[src/rtl/hidden_cpu_pkg.sv]
// Shared opcodes, MISC sub-codes, FSM states and register reset values for the HiddenCPU core.
// Used by hidden_cpu_alu and hidden_cpu_core (optional macro HIDDENCPU_RAM_CLEAR_EN lives in the core).
package hidden_cpu_pkg;

    typedef enum logic [1:0] {
        OP_ADD  = 2'b00,
        OP_SUB  = 2'b01,
        OP_MISC = 2'b10,
        OP_NAND = 2'b11
    } op_e;

    typedef enum logic [1:0] {
        SUB_LOAD   = 2'b00,
        SUB_STORE  = 2'b01,
        SUB_BCF    = 2'b10,
        SUB_TOGGLE = 2'b11
    } sub_e;

    typedef enum logic [1:0] {
        ST_INIT = 2'b00,
        ST_EXEC = 2'b01,
        ST_RD   = 2'b10
    } state_e;

    localparam int NUM_REGS = 4;

    // Each register resets to its own index: r0..r3 = 0..3.
    function automatic logic [1:0] reg_rst_val(input logic [1:0] idx);
        return idx;
    endfunction

endpackage

[src/rtl/hidden_cpu_alu.sv]
// Combinational ADD/SUB/NAND datapath; carry_out is carry for ADD, borrow for SUB, 0 otherwise.
module hidden_cpu_alu
    import hidden_cpu_pkg::*;
#(
    parameter int DATA_W = 8
) (
    input  logic [1:0]        op,
    input  logic [DATA_W-1:0] a,
    input  logic [DATA_W-1:0] b,
    output logic [DATA_W-1:0] result,
    output logic              carry_out
);

    logic [DATA_W:0] ext_s;

    // Widened arithmetic: the extra top bit is carry (ADD) or borrow (SUB).
    always_comb begin
        ext_s     = '0;
        result    = '0;
        carry_out = 1'b0;
        case (op_e'(op))
            OP_ADD: begin
                ext_s     = {1'b0, a} + {1'b0, b};
                result    = ext_s[DATA_W-1:0];
                carry_out = ext_s[DATA_W];
            end
            OP_SUB: begin
                ext_s     = {1'b0, a} - {1'b0, b};
                result    = ext_s[DATA_W-1:0];
                carry_out = ext_s[DATA_W];
            end
            OP_NAND: begin
                result    = ~(a & b);
                carry_out = 1'b0;
            end
            default: begin
                result    = '0;
                carry_out = 1'b0;
            end
        endcase
    end

endmodule

[src/rtl/hidden_cpu_core.sv]
// HiddenCPU execution core: register file, PC, carry, data RAM and EXEC/RD/INIT control.
// Define HIDDENCPU_RAM_CLEAR_EN to zero the RAM with a post-reset sweep before accepting instructions.
module hidden_cpu_core
    import hidden_cpu_pkg::*;
#(
    parameter int DATA_W    = 8,
    parameter int RAM_DEPTH = 16
) (
    input  logic              clk,
    input  logic              rst,
    input  logic              instr_valid,
    input  logic [5:0]        instr,
    output logic              instr_ready,
    output logic [DATA_W-1:0] out_data,
    output logic              carry,
    output logic              sel_out
);

    localparam int RAM_AW = $clog2(RAM_DEPTH);

`ifdef HIDDENCPU_RAM_CLEAR_EN
    localparam state_e RESET_STATE = ST_INIT;
    logic [RAM_AW-1:0] sweep_r;
`else
    localparam state_e RESET_STATE = ST_EXEC;
`endif

    state_e            state_r;
    logic [DATA_W-1:0] regs_r [NUM_REGS];
    logic [DATA_W-1:0] pc_r;
    logic [DATA_W-1:0] rdata_r;
    logic              carry_r;
    logic              sel_out_r;
    logic [DATA_W-1:0] ram_r [RAM_DEPTH];

    op_e               op_s;
    sub_e              sub_s;
    logic [1:0]        ra_s;
    logic [1:0]        rb_s;
    logic              accept_s;
    logic              store_s;
    logic              bcf_taken_s;
    logic [RAM_AW-1:0] addr_s;
    logic [DATA_W-1:0] pc_next_s;
    logic [DATA_W-1:0] alu_res_s;
    logic              alu_carry_s;

    assign op_s        = op_e'(instr[5:4]);
    assign ra_s        = instr[3:2];
    assign rb_s        = instr[1:0];
    assign sub_s       = sub_e'(instr[1:0]);
    assign instr_ready = (state_r == ST_EXEC);
    assign accept_s    = instr_valid & instr_ready;
    assign addr_s      = RAM_AW'({regs_r[1], regs_r[2]});
    assign store_s     = accept_s & (op_s == OP_MISC) & (sub_s == SUB_STORE);
    assign bcf_taken_s = (op_s == OP_MISC) & (sub_s == SUB_BCF) & carry_r;
    assign pc_next_s   = bcf_taken_s ? (pc_r + regs_r[3]) : (pc_r + DATA_W'(1));

    assign out_data = sel_out_r ? pc_r : regs_r[3];
    assign carry    = carry_r;
    assign sel_out  = sel_out_r;

    hidden_cpu_alu #(.DATA_W(DATA_W)) u_alu (
        .op        (instr[5:4]),
        .a         (regs_r[ra_s]),
        .b         (regs_r[rb_s]),
        .result    (alu_res_s),
        .carry_out (alu_carry_s)
    );

    // Control FSM plus all architectural state except the RAM array.
    always_ff @(posedge clk) begin
        if (rst) begin
            state_r   <= RESET_STATE;
            pc_r      <= '0;
            carry_r   <= 1'b0;
            sel_out_r <= 1'b0;
            rdata_r   <= '0;
            for (int i = 0; i < NUM_REGS; i++) begin
                regs_r[i] <= DATA_W'(reg_rst_val(2'(i)));
            end
`ifdef HIDDENCPU_RAM_CLEAR_EN
            sweep_r   <= '0;
`endif
        end else begin
            case (state_r)
                ST_INIT: begin
`ifdef HIDDENCPU_RAM_CLEAR_EN
                    sweep_r <= sweep_r + RAM_AW'(1);
                    if (sweep_r == RAM_AW'(RAM_DEPTH - 1)) begin
                        state_r <= ST_EXEC;
                    end
`else
                    state_r <= ST_EXEC;
`endif
                end
                ST_EXEC: begin
                    if (accept_s) begin
                        pc_r <= pc_next_s;
                        case (op_s)
                            OP_ADD, OP_SUB: begin
                                regs_r[ra_s] <= alu_res_s;
                                carry_r      <= alu_carry_s;
                            end
                            OP_NAND: regs_r[ra_s] <= alu_res_s;
                            OP_MISC: begin
                                case (sub_s)
                                    SUB_LOAD: begin
                                        rdata_r <= ram_r[addr_s];
                                        state_r <= ST_RD;
                                    end
                                    SUB_TOGGLE: sel_out_r <= ~sel_out_r;
                                    default: ;
                                endcase
                            end
                            default: ;
                        endcase
                    end
                end
                ST_RD: begin
                    regs_r[3] <= rdata_r;
                    state_r   <= ST_EXEC;
                end
                default: state_r <= RESET_STATE;
            endcase
        end
    end

    // Data RAM writes; reset blocks every write so a dropped STORE leaves no trace.
    always_ff @(posedge clk) begin
`ifdef HIDDENCPU_RAM_CLEAR_EN
        if (!rst) begin
            if (state_r == ST_INIT) begin
                ram_r[sweep_r] <= '0;
            end else if (store_s) begin
                ram_r[addr_s] <= regs_r[3];
            end
        end
`else
        if (!rst && store_s) begin
            ram_r[addr_s] <= regs_r[3];
        end
`endif
    end

endmodule

[config.mk]
export PLATFORM = asap7
export DESIGN_NAME = hidden_cpu_core
export DESIGN_NICKNAME = d
export VERILOG_FILES = /design/src/rtl/hidden_cpu_pkg.sv /design/src/rtl/hidden_cpu_alu.sv /design/src/rtl/hidden_cpu_core.sv
export SDC_FILE = /design/constraint.sdc
export NUM_CORES = 1
export LEC_CHECK = 0
export ABC_AREA = 1
export BUFFER_PORTS_ARGS = -buffer_cell BUFx2_ASAP7_75t_R
export CAP_MARGIN = 0
export CORE_ASPECT_RATIO = 1.4
export CORE_MARGIN = 1.2
export CORE_UTILIZATION = 35
export CORNER = TC
export CTS_CLUSTER_DIAMETER = 10
export DETAILED_ROUTE_END_ITERATION = 7
export PLACE_DENSITY = 0.6
export SLEW_MARGIN = 20
export SYNTH_ARGS = -nofsm -noshare
export SYNTH_HDL_FRONTEND = slang
export SYNTH_SLANG_ARGS = --single-unit
[constraint.sdc]
# times in ps, capacitances in fF
create_clock -name clk -period 1270 [get_ports clk]
set_clock_uncertainty 5 [all_clocks]
set_input_delay 190.5 -clock clk [delete_from_list [all_inputs] [get_ports clk]]
set_output_delay 190.5 -clock clk [all_outputs]
set_load 0.5 [all_outputs]
### After elaboration in Yosys (flattened, before gate mapping)

Memories as Yosys holds them, arrays and structs flattened. A register that Yosys moved wholly into a read port is not among the register bits.
Index checks and enable logic that the tools add are counted.

* $add $sub $neg: 4
* equal/unequal tests: 8
* multiplexer cells: 26
* bitwise gates (word level): 11
* reductions and logical operators: 12

Operators by type and width (number)
* $mux W8: 5
* $pmux W8 S3: 1
* $mux W1: 18
* $eq A2 B2 Y1 const B: 5
* $add A8 B8 Y9: 1
* $sub A8 B8 Y9: 1
* $add A8 B1 Y8 const B: 1
* $add A8 B8 Y8: 1
* $and A8 B8 Y8: 1
* $not A8 Y8: 1
* $reduce_and A4 Y1: 2
* $reduce_or A8 Y1: 1
* $eq A2 B1 Y1 const B: 3
* $reduce_and A3 Y1: 2
* $and A1 B1 Y1: 5
* $logic_not A2 Y1: 2
* $reduce_or A2 Y1: 2
* $mux W2: 1
* $not A1 Y1: 2
* $or A1 B1 Y1: 2
* $pmux W1 S2: 1
* $reduce_and A2 Y1: 1
* $logic_and A1 B1 Y1: 1
* $logic_not A1 Y1: 1

* register bits after elaboration: 12
* bits in writable memories: 160
* memories kept: 2

Memory list
* ram_r: depth 16, width 8, rd ports 1, clocked after Yosys merged registers in 1, write ports 1, RTL line hidden_cpu_core.sv:34 `logic [DATA_W-1:0] ram_r [RAM_DEPTH];`
* regs_r: depth 4, width 8, rd ports 4, clocked after Yosys merged registers in 0, write ports 4, RTL line hidden_cpu_core.sv:29 `logic [DATA_W-1:0] regs_r [NUM_REGS];`

### Longest topological paths before layout

Gate-level depths: netlist of the first run.

* depth after elaboration: 10
* gate-level depth with buffers: 18

### Modules after synthesis

A second synthesis of the first run with hierarchy kept.

* cells, all modules: 1117
* area total of the unflattened synthesis: 141.368 µm²

Modules (own cells, without submodules)
* hidden_cpu_core: times used 1, cells an instance 973, area an instance 126.788 µm², seq. area each 52.488 µm²
* hidden_cpu_alu: times used 1, cells an instance 144, area an instance 14.580 µm², seq. area each 0.000 µm²

### Worst setup path after synthesis of the first run

OpenSTA, ideal clock, no wires.

* path type: input-to-reg
* from: input instr[2]
* to: memory regs_r[1][3]
* data arrival time: 541.8 ps
* required time: 1243.8 ps
* setup slack: 702.0 ps
* stages on the path: 15
* path buffers: 2
* cell sequence: BUFx12f INVx8 BUFx12f AO21x1 NOR2x1 NOR2x1 FAx1 INVx1 FAx1 INVx1 NAND2x1 AND3x1 OR3x1 AOI21x1 OAI21x1

RTL lines
* start: declaration: RTL line hidden_cpu_core.sv:12 `input logic [5:0] instr,`
* end: declaration: RTL line hidden_cpu_core.sv:29

==> results of run 1 <==
worst min-delay path by stage:
stage                         startpoint              endpoint  slack [ps]  cells after the start
floorplan           pc_r[0]$_SDFFE_PP0P_  pc_r[0]$_SDFFE_PP0P_          50                      1
global placement    pc_r[0]$_SDFFE_PP0P_  pc_r[0]$_SDFFE_PP0P_          54                      1
detailed placement  pc_r[1]$_SDFFE_PP0P_  pc_r[1]$_SDFFE_PP0P_          53                      1
CTS                 pc_r[1]$_SDFFE_PP0P_  pc_r[1]$_SDFFE_PP0P_          54                      1
global route        pc_r[1]$_SDFFE_PP0P_  pc_r[1]$_SDFFE_PP0P_          57                      1
finish              pc_r[1]$_SDFFE_PP0P_  pc_r[1]$_SDFFE_PP0P_          53                      1
synthesized netlist by cell type, drive strengths merged, types with 2 or more instances:
cell type and n:
XOR2 9, OR2 2, XNOR2 2, INV 197, NOR2 247, AO22 49, OA211 37, AOI211 2
OAI22 12, AND2 15, FA 6, AO21 161, OAI21 65, AO221 2, AOI21 43, NAND2 61
OA22 3, OR3 37, AND3 41, DFFHQN 180, OA21 11, BUF 88, AOI22 13
kinds of logic after synthesis:
family                   count (synthesis)  synth area share [%]
adder cells (fa/ha/maj)                  6                 0.807
flip-flops                             180                  34.6
XOR/XNOR                                11                  1.16
buffers and inverters                  285                  10.8
AND/OR/NAND/NOR                        405                  23.9
AO/OA/AOI/OAI                          400                  28.7
per-layer routing:
layer,vias to the layer above,routed length [µm],track usage [%]
M1,4088,-,-
M2,5599,1230,14.9
M3,352,1690,16.0
M4,55,151,1.29
M5,2,75,1.73
M6,2,0,0
M7,-,2,0.0621
report_power, final:
| group | switching (mW) | internal [mW] | total, mW | leakage [nW] |
|---|---|---|---|---|
| clock network | 0.0776 | 0.114 | 0.191 | 11.7 |
| logic | 0.0401 | 0.0251 | 0.0652 | 90.2 |
| registers | 0.00540 | 0.176 | 0.182 | 38.7 |
| total | 0.123 | 0.315 | 0.438 | 141 |
worst max-delay path: stages:
cell	delay, ps
BUFx2	54
INVx8	32
AO21x1	37
NOR2x1	15
NOR2x1	35
FAx1	49
INVx1	22
FAx1	43
INVx1	33
NAND2x1	20
AND3x1	25
OR3x1	19
AOI21x1	21
OAI21x1	19
sequential cells by signal (all words and copies together), names as in the netlist:
name,count
ram_r,128
regs_r,32
pc_r,8
rdata_r,8
state_r,2
carry,1
sel_out,1
layout make-up:
class                   count  share of cell area, %
clock buffers              20                   3.99
flip-flops and latches    180                   32.8
multi-input cells         822                   51.8
repair buffers             23                   1.16
inverters                 197                   5.54
clock inverters            12                   1.43
well taps                 180                   3.28
==> metrics.md, run 1 <==
| Metric | Value |
|---|---|
| WP data arrival | 628 ps |
| Die area | between 500 and 600 µm² |
| Unique masters post-synth | 36 |
| P_leak | 141 nW |
| CTS tree | built |
| Via density | 7.04 |
| Placed Cells | between 1000 and 1500 |
| DR pass1 iterations | 4 |
| Largest net degree at the start of global routing | 34 |
| Slew headroom | between 40% and 50% |
| Port bufs | 19 |
| Ant. Diodes | 0 |
| Worst setup SP type | input port |
| H-tree levels | 4 |
| Hold_ws | 52.9 ps |
| Routed Wire Length | 3.16 mm |
| Max-cap violations | 0 |
| Crit Path Class | in -> reg |
| Pwr Total | 438 µW |
| Worst r2r path cells | 12 |
| Initial Util | a little over a third |
| Setup bufs post-CTS | 0 |
| Worst slew pin tran | 190 ps |
| Pwr dens | about 2700 nW/µm² |
| Post-DP Area | about 150 µm² |
| Synth top area cells | DFFHQNx1 35%, NOR2x1 14%, AO21x1 9.3% |
| Fillers | 2080 |
| RSZ-0062 raised after global routing | false |
| Post-Syn Instances | 1287 |
| Final Hold Fails | 0 |
| Max VDD drop | 1.24 mV |
| Setup TNS | 0 ps |
| Yosys warning total | 1 |
| Syn_area_per_cell | around 0.12 µm² |
| Root buffer cell | BUFx8 |
| Register area | roughly 52 µm² |
| Worst EP required | 1320 ps |
| Area of the mapped netlist | 152 µm² |
| Worst skew pair latency | 82 ps |
| FF-to-FF setup slack | 784 ps |
| CTS buffer count | 17 |
| Starting DRT DRC Count | 182 |
| Origin of the worst setup path | instr[2] |
| Post-placement setup slack | approximately 620 ps |
| DRC violation count after routing | 0 |
| Remaining antenna violation count | 0 |
| Final worst setup slack | 692 ps |
| Fin area | 160 µm² |
| Share of layout cells above drive strength 1 | around an eighth |
| GRT Total Usage | 7.08% |
| Area of the core region | ~430 µm² |
| Global-route wire length before repair | roughly 4.9 mm |
| CP Max Fanout | 19 |
| Yosys reg bits | 180 |
| Vias post-DR | 10100 |
| Max Slew Vio Count | 0 |
| Hold-fix buffers, CTS | 0 |
| Crit end category | register |
| Clk buf depth | 2 |
| R2R Path End | regs_r[2][3]$_SDFFCE_PN0P_ |
| Dominant synthesized flop cell | DFFHQNx1 |
| Most common cell after layout, fill and taps aside | NOR2x1 |
| Die width | 20.0 µm |
| Fmax | 1730 MHz |
| Synth top area share | about 35% |
| Die Y | 27.0 µm |
| Most frequent cells in the layout | 242 x NOR2x1, 190 x INVx1, 180 x DFFHQNx1 |
| Layout Area Growth over Synthesis | 5.45% |
| Post-DP HPWL | 2.24 mm |
| Total grt overflow | 0 |
| Post-synth ARST share | 0% |
| Fin cells | 1434 |
| Routability cong. | between 0.5 and 0.6 |
| Setup crit end | regs_r[2][3]$_SDFFCE_PN0P_ |
| # clock sinks | 180 |
| Final core occ | 37.5% |
| Io pins | 20 |
| DR WL/cell | 2.20 µm |
| Post-synthesis sequential area ratio | between 30% and 40% |
| Status | complete, no violations |
| Hold crit path type | reg -> reg |
| Min Tclk post-route | 578 ps |
| Post-Synthesis Net Count | roughly 1300 |
| Clk pin slew, worst setup/hold paths | about 14 ps |
| # rows | 90 |
| Nets@finish | 1256 |
| Footprint of the multi-input gates | 82.9 µm² |
| Final period util | 45.5% |
| # resized after CTS | 0 |
| Vias in the first global route | 9179 |
| Setup violators final | 0 |
| Synth area leader | DFFHQNx1 |
| FF-to-FF Start | regs_r[3][1]$_DFFE_PP_ |
Note: power is estimated with default switching activity, not from simulation.
==> run 2, diff against run 1 <==
--- a/config.mk
+++ b/config.mk
@@ -14,7 +14,7 @@
 export CORNER = TC
 export CTS_CLUSTER_DIAMETER = 10
 export DETAILED_ROUTE_END_ITERATION = 7
-export PLACE_DENSITY = 0.6
+export PLACE_DENSITY = 0.62
 export SLEW_MARGIN = 20
 export SYNTH_ARGS = -nofsm -noshare
 export SYNTH_HDL_FRONTEND = slang
==> constraint.sdc (replaced) <==
# times in ps, capacitances in fF
create_clock -name clk -period 510 [get_ports clk]
set_clock_uncertainty 5 [all_clocks]
set_input_delay 76.5 -clock clk [delete_from_list [all_inputs] [get_ports clk]]
set_output_delay 76.5 -clock clk [all_outputs]
set_load 0.5 [all_outputs]
==> metrics.md, run 2 (synthesized netlist as in run 1, its figures left out) <==
| Metric | Value |
|---|---|
| Setup bufs post-CTS | 0 (unchanged) |
| Fin area | 161 µm² (+0.68%) |
| Root buffer cell | BUFx8 |
| WP data arrival | 477 ps (-151 ps) |
| Crit Path Class | reg -> reg |
| DR WL/cell | 2.18 µm (-0.85%) |
| Logic pwr share | 15.6% (+0.7 points) |
| # resized after CTS | 0 (unchanged) |
| Vias post-DR | 10200 (+0.53%) |
| Die Y | 27.0 µm (unchanged) |
| Port bufs | 19 (unchanged) |
| Hold-fix buffers, CTS | 0 (unchanged) |
| Crit-path max cell delay | 72 ps (+17 ps) |
| CP max-delay cell | DFFHQNx1 |
| DR pass1 iterations | 3 (-1) |
| Worst skew pair latency | 81 ps (about the same) |
| Die area | 541 µm² (unchanged) |
| CTS tree | built |
| Most frequent cells in the layout | 242 x NOR2x1, 190 x INVx1, 180 x DFFHQNx1 |
| CP cell instances | NOR2x1 -> NOR2x1 -> NOR2x1 -> INVx1 -> NOR2x1 -> FAx1 -> INVx1 -> FAx1 -> BUFx3 -> OAI21x1 -> OR2x2 -> AOI21x1 -> OAI21x1 -> AOI22x1 -> AOI21x1 |
| Die width | 20.0 µm (unchanged) |
| Remaining antenna violation count | 0 (unchanged) |
| Global-route wire length before repair | 4.96 mm (+1.5%) |
| Worst EP required | 572 ps (-748 ps) |
| Hold crit path type | in -> reg |
| FF-to-FF setup slack | 95 ps (-689 ps) |
| Max VDD drop | 3.21 mV (+160%) |
| Io pins | 20 (unchanged) |
| Setup violators final | 0 (unchanged) |
| Min Tclk post-route | roughly 420 ps |
| Fmax | 2410 MHz |
| # clock sinks | 180 (unchanged) |
| DRC violation count after routing | 0 (unchanged) |
| Starting DRT DRC Count | 204 (+12%) |
| Via density | 6.95 (-1.3%) |
| P_leak | 143 nW (+2.0%) |
| Clock Power Share | 42.5% (-1.2 points) |
| Total grt overflow | 0 (unchanged) |
| R2R Path End | regs_r[3][5]$_DFFE_PP_ |
| Origin of the worst setup path | regs_r[3][0]$_DFFE_PP_ |
| Final core occ | 37.8% (+0.26 points) |
| Largest Register | ram_r |
| Max Slew Vio Count | 0 (unchanged) |
| Setup crit end | regs_r[3][5]$_DFFE_PP_ |
| Ant. Diodes | 0 (unchanged) |
| M3 WL post-DR | 1.75 mm (+3.4%) |
| Worst setup SP type | register |
| Layout Area Growth over Synthesis | 6.17% |
| Area of the core region | 426 µm² (unchanged) |
| FF-to-FF Start | regs_r[3][0]$_DFFE_PP_ |
| Max reg flops | 128 (unchanged) |
| H-tree levels | 4 (unchanged) |
| Reg power frac | 42.0% (+0.5 points) |
| Clk pin slew, worst setup/hold paths | 14 ps (about the same) |
| Max-cap violations | 0 (unchanged) |
| Int Pwr | 779 µW (+150%) |
| Slew headroom | 47.7% (+7.0 points) |
| GRT Total Usage | 7.15% (+0.072 points) |
| M4 wire len | 173 µm (+15%) |
| Final period util | 81.4% |
| Worst r2r path cells | 15 (+3) |
| Largest net degree at the start of global routing | 34 (unchanged) |
| Post-DP Area | 154 µm² (+1.5%) |
| Status | complete, no violations |
| Fillers | 2035 (-2.2%) |
| Share of layout cells above drive strength 1 | 14.1% (+1.8 points) |
| Worst path most repeated cell | NOR2x1 |
| RSZ-0062 raised after global routing | false |
| P_sw | 300 µW (+140%) |
| CTS buffer count | 17 (unchanged) |
| CP Max Fanout | 5 (-14) |
| Routability cong. | 0.587 (-1.3%) |
| Routed Wire Length | 3.19 mm (+0.95%) |
| # rows | 90 (unchanged) |
| Crit end category | register |
| Setup TNS | 0 ps (unchanged) |
| Worst slew pin tran | 167 ps (-22.3 ps) |
| Final Hold Fails | 0 (unchanged) |
| Nets@finish | 1282 (+2.1%) |
| Most common cell after layout, fill and taps aside | NOR2x1 |
| Initial Util | 35.6% (unchanged) |
| Clk buf depth | 2 (unchanged) |
| Largest regs | ram_r (128), regs_r (32) |
| M2 Wirelength | 1.21 mm (-1.9%) |
| Sw Share | 27.8% (-0.28 points) |
| Vias in the first global route | 9306 (+1.4%) |
| Post-DP HPWL | 2.28 mm (+1.9%) |
| Pwr dens | 6700 nW/µm² (+140%) |
[run 2: cell types whose count changed in the layout (fill, tap and decap cells not counted)]
cell / change
INVx3: +2
INVx6: +2
BUFx3: +27
INVx5: -1
BUFx10: +1
BUFx24: -1
BUFx6f: -1
CKINVDCx5p33: -4
BUFx4f: +1
[run 2: how the worst min path moves through the flow]
stage	startpoint	endpoint	slack (ps)	cells after the start
floorplan	pc_r[0]$_SDFFE_PP0P_	pc_r[0]$_SDFFE_PP0P_	50	1
global placement	pc_r[5]$_SDFFE_PP0P_	pc_r[5]$_SDFFE_PP0P_	53	1
detailed placement	pc_r[5]$_SDFFE_PP0P_	pc_r[5]$_SDFFE_PP0P_	53	1
CTS	instr_valid	pc_r[7]$_SDFFE_PP0P_	25	3
global route	instr_valid	pc_r[7]$_SDFFE_PP0P_	24	3
finish	instr_valid	pc_r[7]$_SDFFE_PP0P_	27	3
[run 2: cell type report]
class / count / area (µm²) / area share (%)
inverter: 197 / 8.86 / 5.50
multi-input combinational: 822 / 82.9 / 51.5
sequential: 180 / 52.5 / 32.6
tap: 180 / 5.25 / 3.26
clock buffer: 21 / 6.27 / 3.89
clock inverter: 11 / 1.28 / 0.796
timing repair buffer: 49 / 4.07 / 2.52
[run 2: per-layer routing]
layer  vias to the layer above  part of all wire [%]  GRT usage [%]
M7                           -                     0              0
M3                         380                    55           16.4
M6                           0                     0              0
M5                           0                   1.6           1.35
M2                        5578                    38           15.4
M1                        4140                     -              -
M4                          54                   5.4           1.10
[run 2: power by group through the flow]
stage / clock network, mW / logic [mW] / registers (mW)
floorplan: 0 / 0.145 / 0.461
global placement: 0 / 0.168 / 0.465
detailed placement: 0 / 0.168 / 0.465
CTS: 0.463 / 0.169 / 0.453
global route: 0.476 / 0.177 / 0.453
finish: 0.458 / 0.168 / 0.453
[run 2: worst max-delay path, delay by kind of cell (launching register included)]
family / cells / cell delay, ps
DFF: 1 / 71
adders and majority gates: 2 / 67
buffers and inverters: 3 / 70
and+or+nand+nor: 5 / 102
AOI/OAI and AO/OA: 5 / 86
[run 2: through the flow]
step	hold slack [ps]	cells	worst slack (ps)	power (mW)
floorplan	50.5	1287	56.0	0.606
global placement	52.6	1428	37.7	0.633
detailed placement	53.1	1428	33.2	0.633
CTS	24.6	1460	95.8	1.08
global route	24.0	1460	75.5	1.10
finish	27.0	1460	94.9	1.08
==> run 3, diff against run 2 <==
==> constraint.sdc (replaced) <==
# times in ps, capacitances in fF
create_clock -name clk -period 380 [get_ports clk]
set_clock_uncertainty 5 [all_clocks]
set_input_delay 57 -clock clk [delete_from_list [all_inputs] [get_ports clk]]
set_output_delay 57 -clock clk [all_outputs]
set_load 0.5 [all_outputs]
==> metrics.md, run 3 (synthesized netlist as in run 1, its figures left out) <==
| Metric | Value |
|---|---|
| Status | complete, no violations |
| Worst slew pin tran | 144 ps (-23.9 ps) |
| Pwr dens | 8700 nW/µm² (+30%) |
| CTS buffer count | 17 (unchanged) |
| Crit end category | register |
| Die Y | 27.0 µm (unchanged) |
| Worst skew pair latency | 83 ps (+2 ps) |
| Register area | 52.5 µm² (unchanged) |
| # rows | 90 (unchanged) |
| Routability cong. | 0.581 (-0.99%) |
| GRT Total Usage | 7.32% (+0.17 points) |
| Total grt overflow | 0 (unchanged) |
| Worst path most repeated cell | INVx1 |
| DRC violation count after routing | 0 (unchanged) |
| Max reg flops | 128 (unchanged) |
| Hold crit path type | in -> reg |
| Max VDD drop | 4.08 mV (+27%) |
| Port bufs | 19 (unchanged) |
| DR WL/cell | 2.07 µm (-5.4%) |
| Worst EP required | 437 ps (-135 ps) |
| CP Max Fanout | 4 (-1) |
| Largest Register | ram_r |
| Nets@finish | 1412 (+10%) |
| Crit-path max cell delay | 65 ps (-7 ps) |
| Slew headroom | 55.1% (+7.5 points) |
| Footprint of the multi-input gates | 83.2 µm² (+0.30%) |
| Max Slew Vio Count | 0 (unchanged) |
| Starting DRT DRC Count | 216 (+5.9%) |
| Final worst setup slack | 3.02 ps (-91.9 ps) |
| Die area | 541 µm² (unchanged) |
| Crit Path Class | reg -> reg |
| Root buffer cell | BUFx8 |
| Worst setup SP type | register |
| Largest net degree at the start of global routing | 34 (unchanged) |
| Fmax | 2650 MHz (+10%) |
| Via density | 6.77 (-2.6%) |
| Area of the core region | 426 µm² (unchanged) |
| Max-cap violations | 0 (unchanged) |
| Layout Area Growth over Synthesis | 14.9% |
| Clk pin slew, worst setup/hold paths | 15 ps (+2 ps) |
| Clk buf depth | 2 (unchanged) |
| Largest regs | ram_r (128), regs_r (32) |
| Hold-fix buffers, CTS | 0 (unchanged) |
| Global-route wire length before repair | 5.08 mm (+2.4%) |
| Min Tclk post-route | 377 ps (-38.1 ps) |
| Most common cell after layout, fill and taps aside | NOR2x1 |
| Vias in the first global route | 9824 (+5.6%) |
| Vias post-DR | 10800 (+6.1%) |
| Die width | 20.0 µm (unchanged) |
| Initial Util | 35.6% (unchanged) |
| Pwr Total | 1.52 mW (+41%) |
| CTS tree | built |
| CP cell instances | INVx1 -> NAND2x1 -> AOI21x1 -> NOR2x1 -> NOR2x1 -> FAx1 -> INVx1 -> FAx1 -> INVx1 -> NAND2x1 -> AND3x1 -> OR3x1 -> AOI21x1 -> OAI21x1 |
| DR pass1 iterations | 4 (+1) |
| # clock sinks | 180 (unchanged) |
| Final Hold Fails | 0 (unchanged) |
| Most frequent cells in the layout | 240 x NOR2x1, 189 x INVx1, 180 x DFFHQNx1 |
| Fillers | 2137 (+5.0%) |
| Io pins | 20 (unchanged) |
| Post-placement setup slack | -44.8 ps (-77.9 ps) |
| P_leak | 165 nW (+15%) |
| RSZ-0062 raised after global routing | true |
| Routed Wire Length | 3.28 mm (+3.1%) |
| Final period util | 99.2% (+18 points) |
| Ant. Diodes | 0 (unchanged) |
| Setup violators final | 0 (unchanged) |
| Setup TNS | 0 ps (unchanged) |
| CP max-delay cell | DFFHQNx1 |
| WP data arrival | 434 ps (-43 ps) |
| Share of layout cells above drive strength 1 | 22.5% (+8.3 points) |
| H-tree levels | 4 (unchanged) |
| Post-DP HPWL | 2.45 mm (+7.2%) |
| Remaining antenna violation count | 0 (unchanged) |
## run 3: where the power goes
part / switching (mW) / total [mW] / leakage, nW / internal, mW
logic: 0.147 / 0.266 / 115 / 0.120
clock network: 0.267 / 0.646 / 11.9 / 0.379
registers: 0.0161 / 0.605 / 38.7 / 0.589
total: 0.430 / 1.52 / 165 / 1.09
## run 3: routing by layer
| metal | wire [µm] | vias to the layer above | global-route usage (%) | part of all wire [%] |
|---|---|---|---|---|
| M4 | 165 | 62 | 1.18 | 5.0 |
| M2 | 1220 | 5910 | 15.1 | 37 |
| M6 | 0 | 0 | 0 | 0 |
| M5 | 72 | 0 | 1.57 | 2.2 |
| M1 | - | 4400 | - | - |
| M3 | 1820 | 397 | 17.1 | 56 |
| M7 | 0 | - | 0 | 0 |
## run 3: critical path: cells and delay by family, from the launching register on
kind | cells | cell delay, ps
and+or+nand+nor | 6 | 114
buffers and inverters | 3 | 61
DFF | 1 | 65
adders and majority gates | 2 | 56
AOI/OAI and AO/OA | 3 | 56
## run 3: timing repair
| action | CTS | global route |
|---|---|---|
| resized for setup | 0 | 3 |
| pin swaps | 4 | 22 |
| setup buffers | 1 | 3 |
| endpoints found under the setup margin | 10 | 21 |
## run 3: final timing paths
kind	from	to	slack [ps]	cells past startpoint
setup / recovery	regs_r[0][0]$_SDFFCE_PN0P_	regs_r[0][3]$_SDFFCE_PN0P_	3	14
hold / removal	instr_valid	pc_r[7]$_SDFFE_PP0P_	7	3
setup reg to reg	regs_r[0][0]$_SDFFCE_PN0P_	regs_r[0][3]$_SDFFCE_PN0P_	3	14
hold reg to reg	pc_r[5]$_SDFFE_PP0P_	pc_r[5]$_SDFFE_PP0P_	54	1
## run 3: final cells by class
type                    count  share of cell area, %
multi-input cells         822                   47.7
clock inverters            12                   1.30
well taps                 180                   3.01
repair buffers            179                   9.16
flip-flops and latches    180                   30.1
clock buffers              20                   3.61
inverters                 197                   5.12
## run 3: metrics by stage
stage               utilization, %  hold slack (ps)  area [µm²]  instances
global route                  40.9             5.07         174       1590
finish                        40.9             7.24         174       1590
detailed placement            38.8             53.8         165       1554
floorplan                        -             50.5         152       1287
CTS                           40.8             6.99         174       1587
global placement              38.8             53.2         165       1554
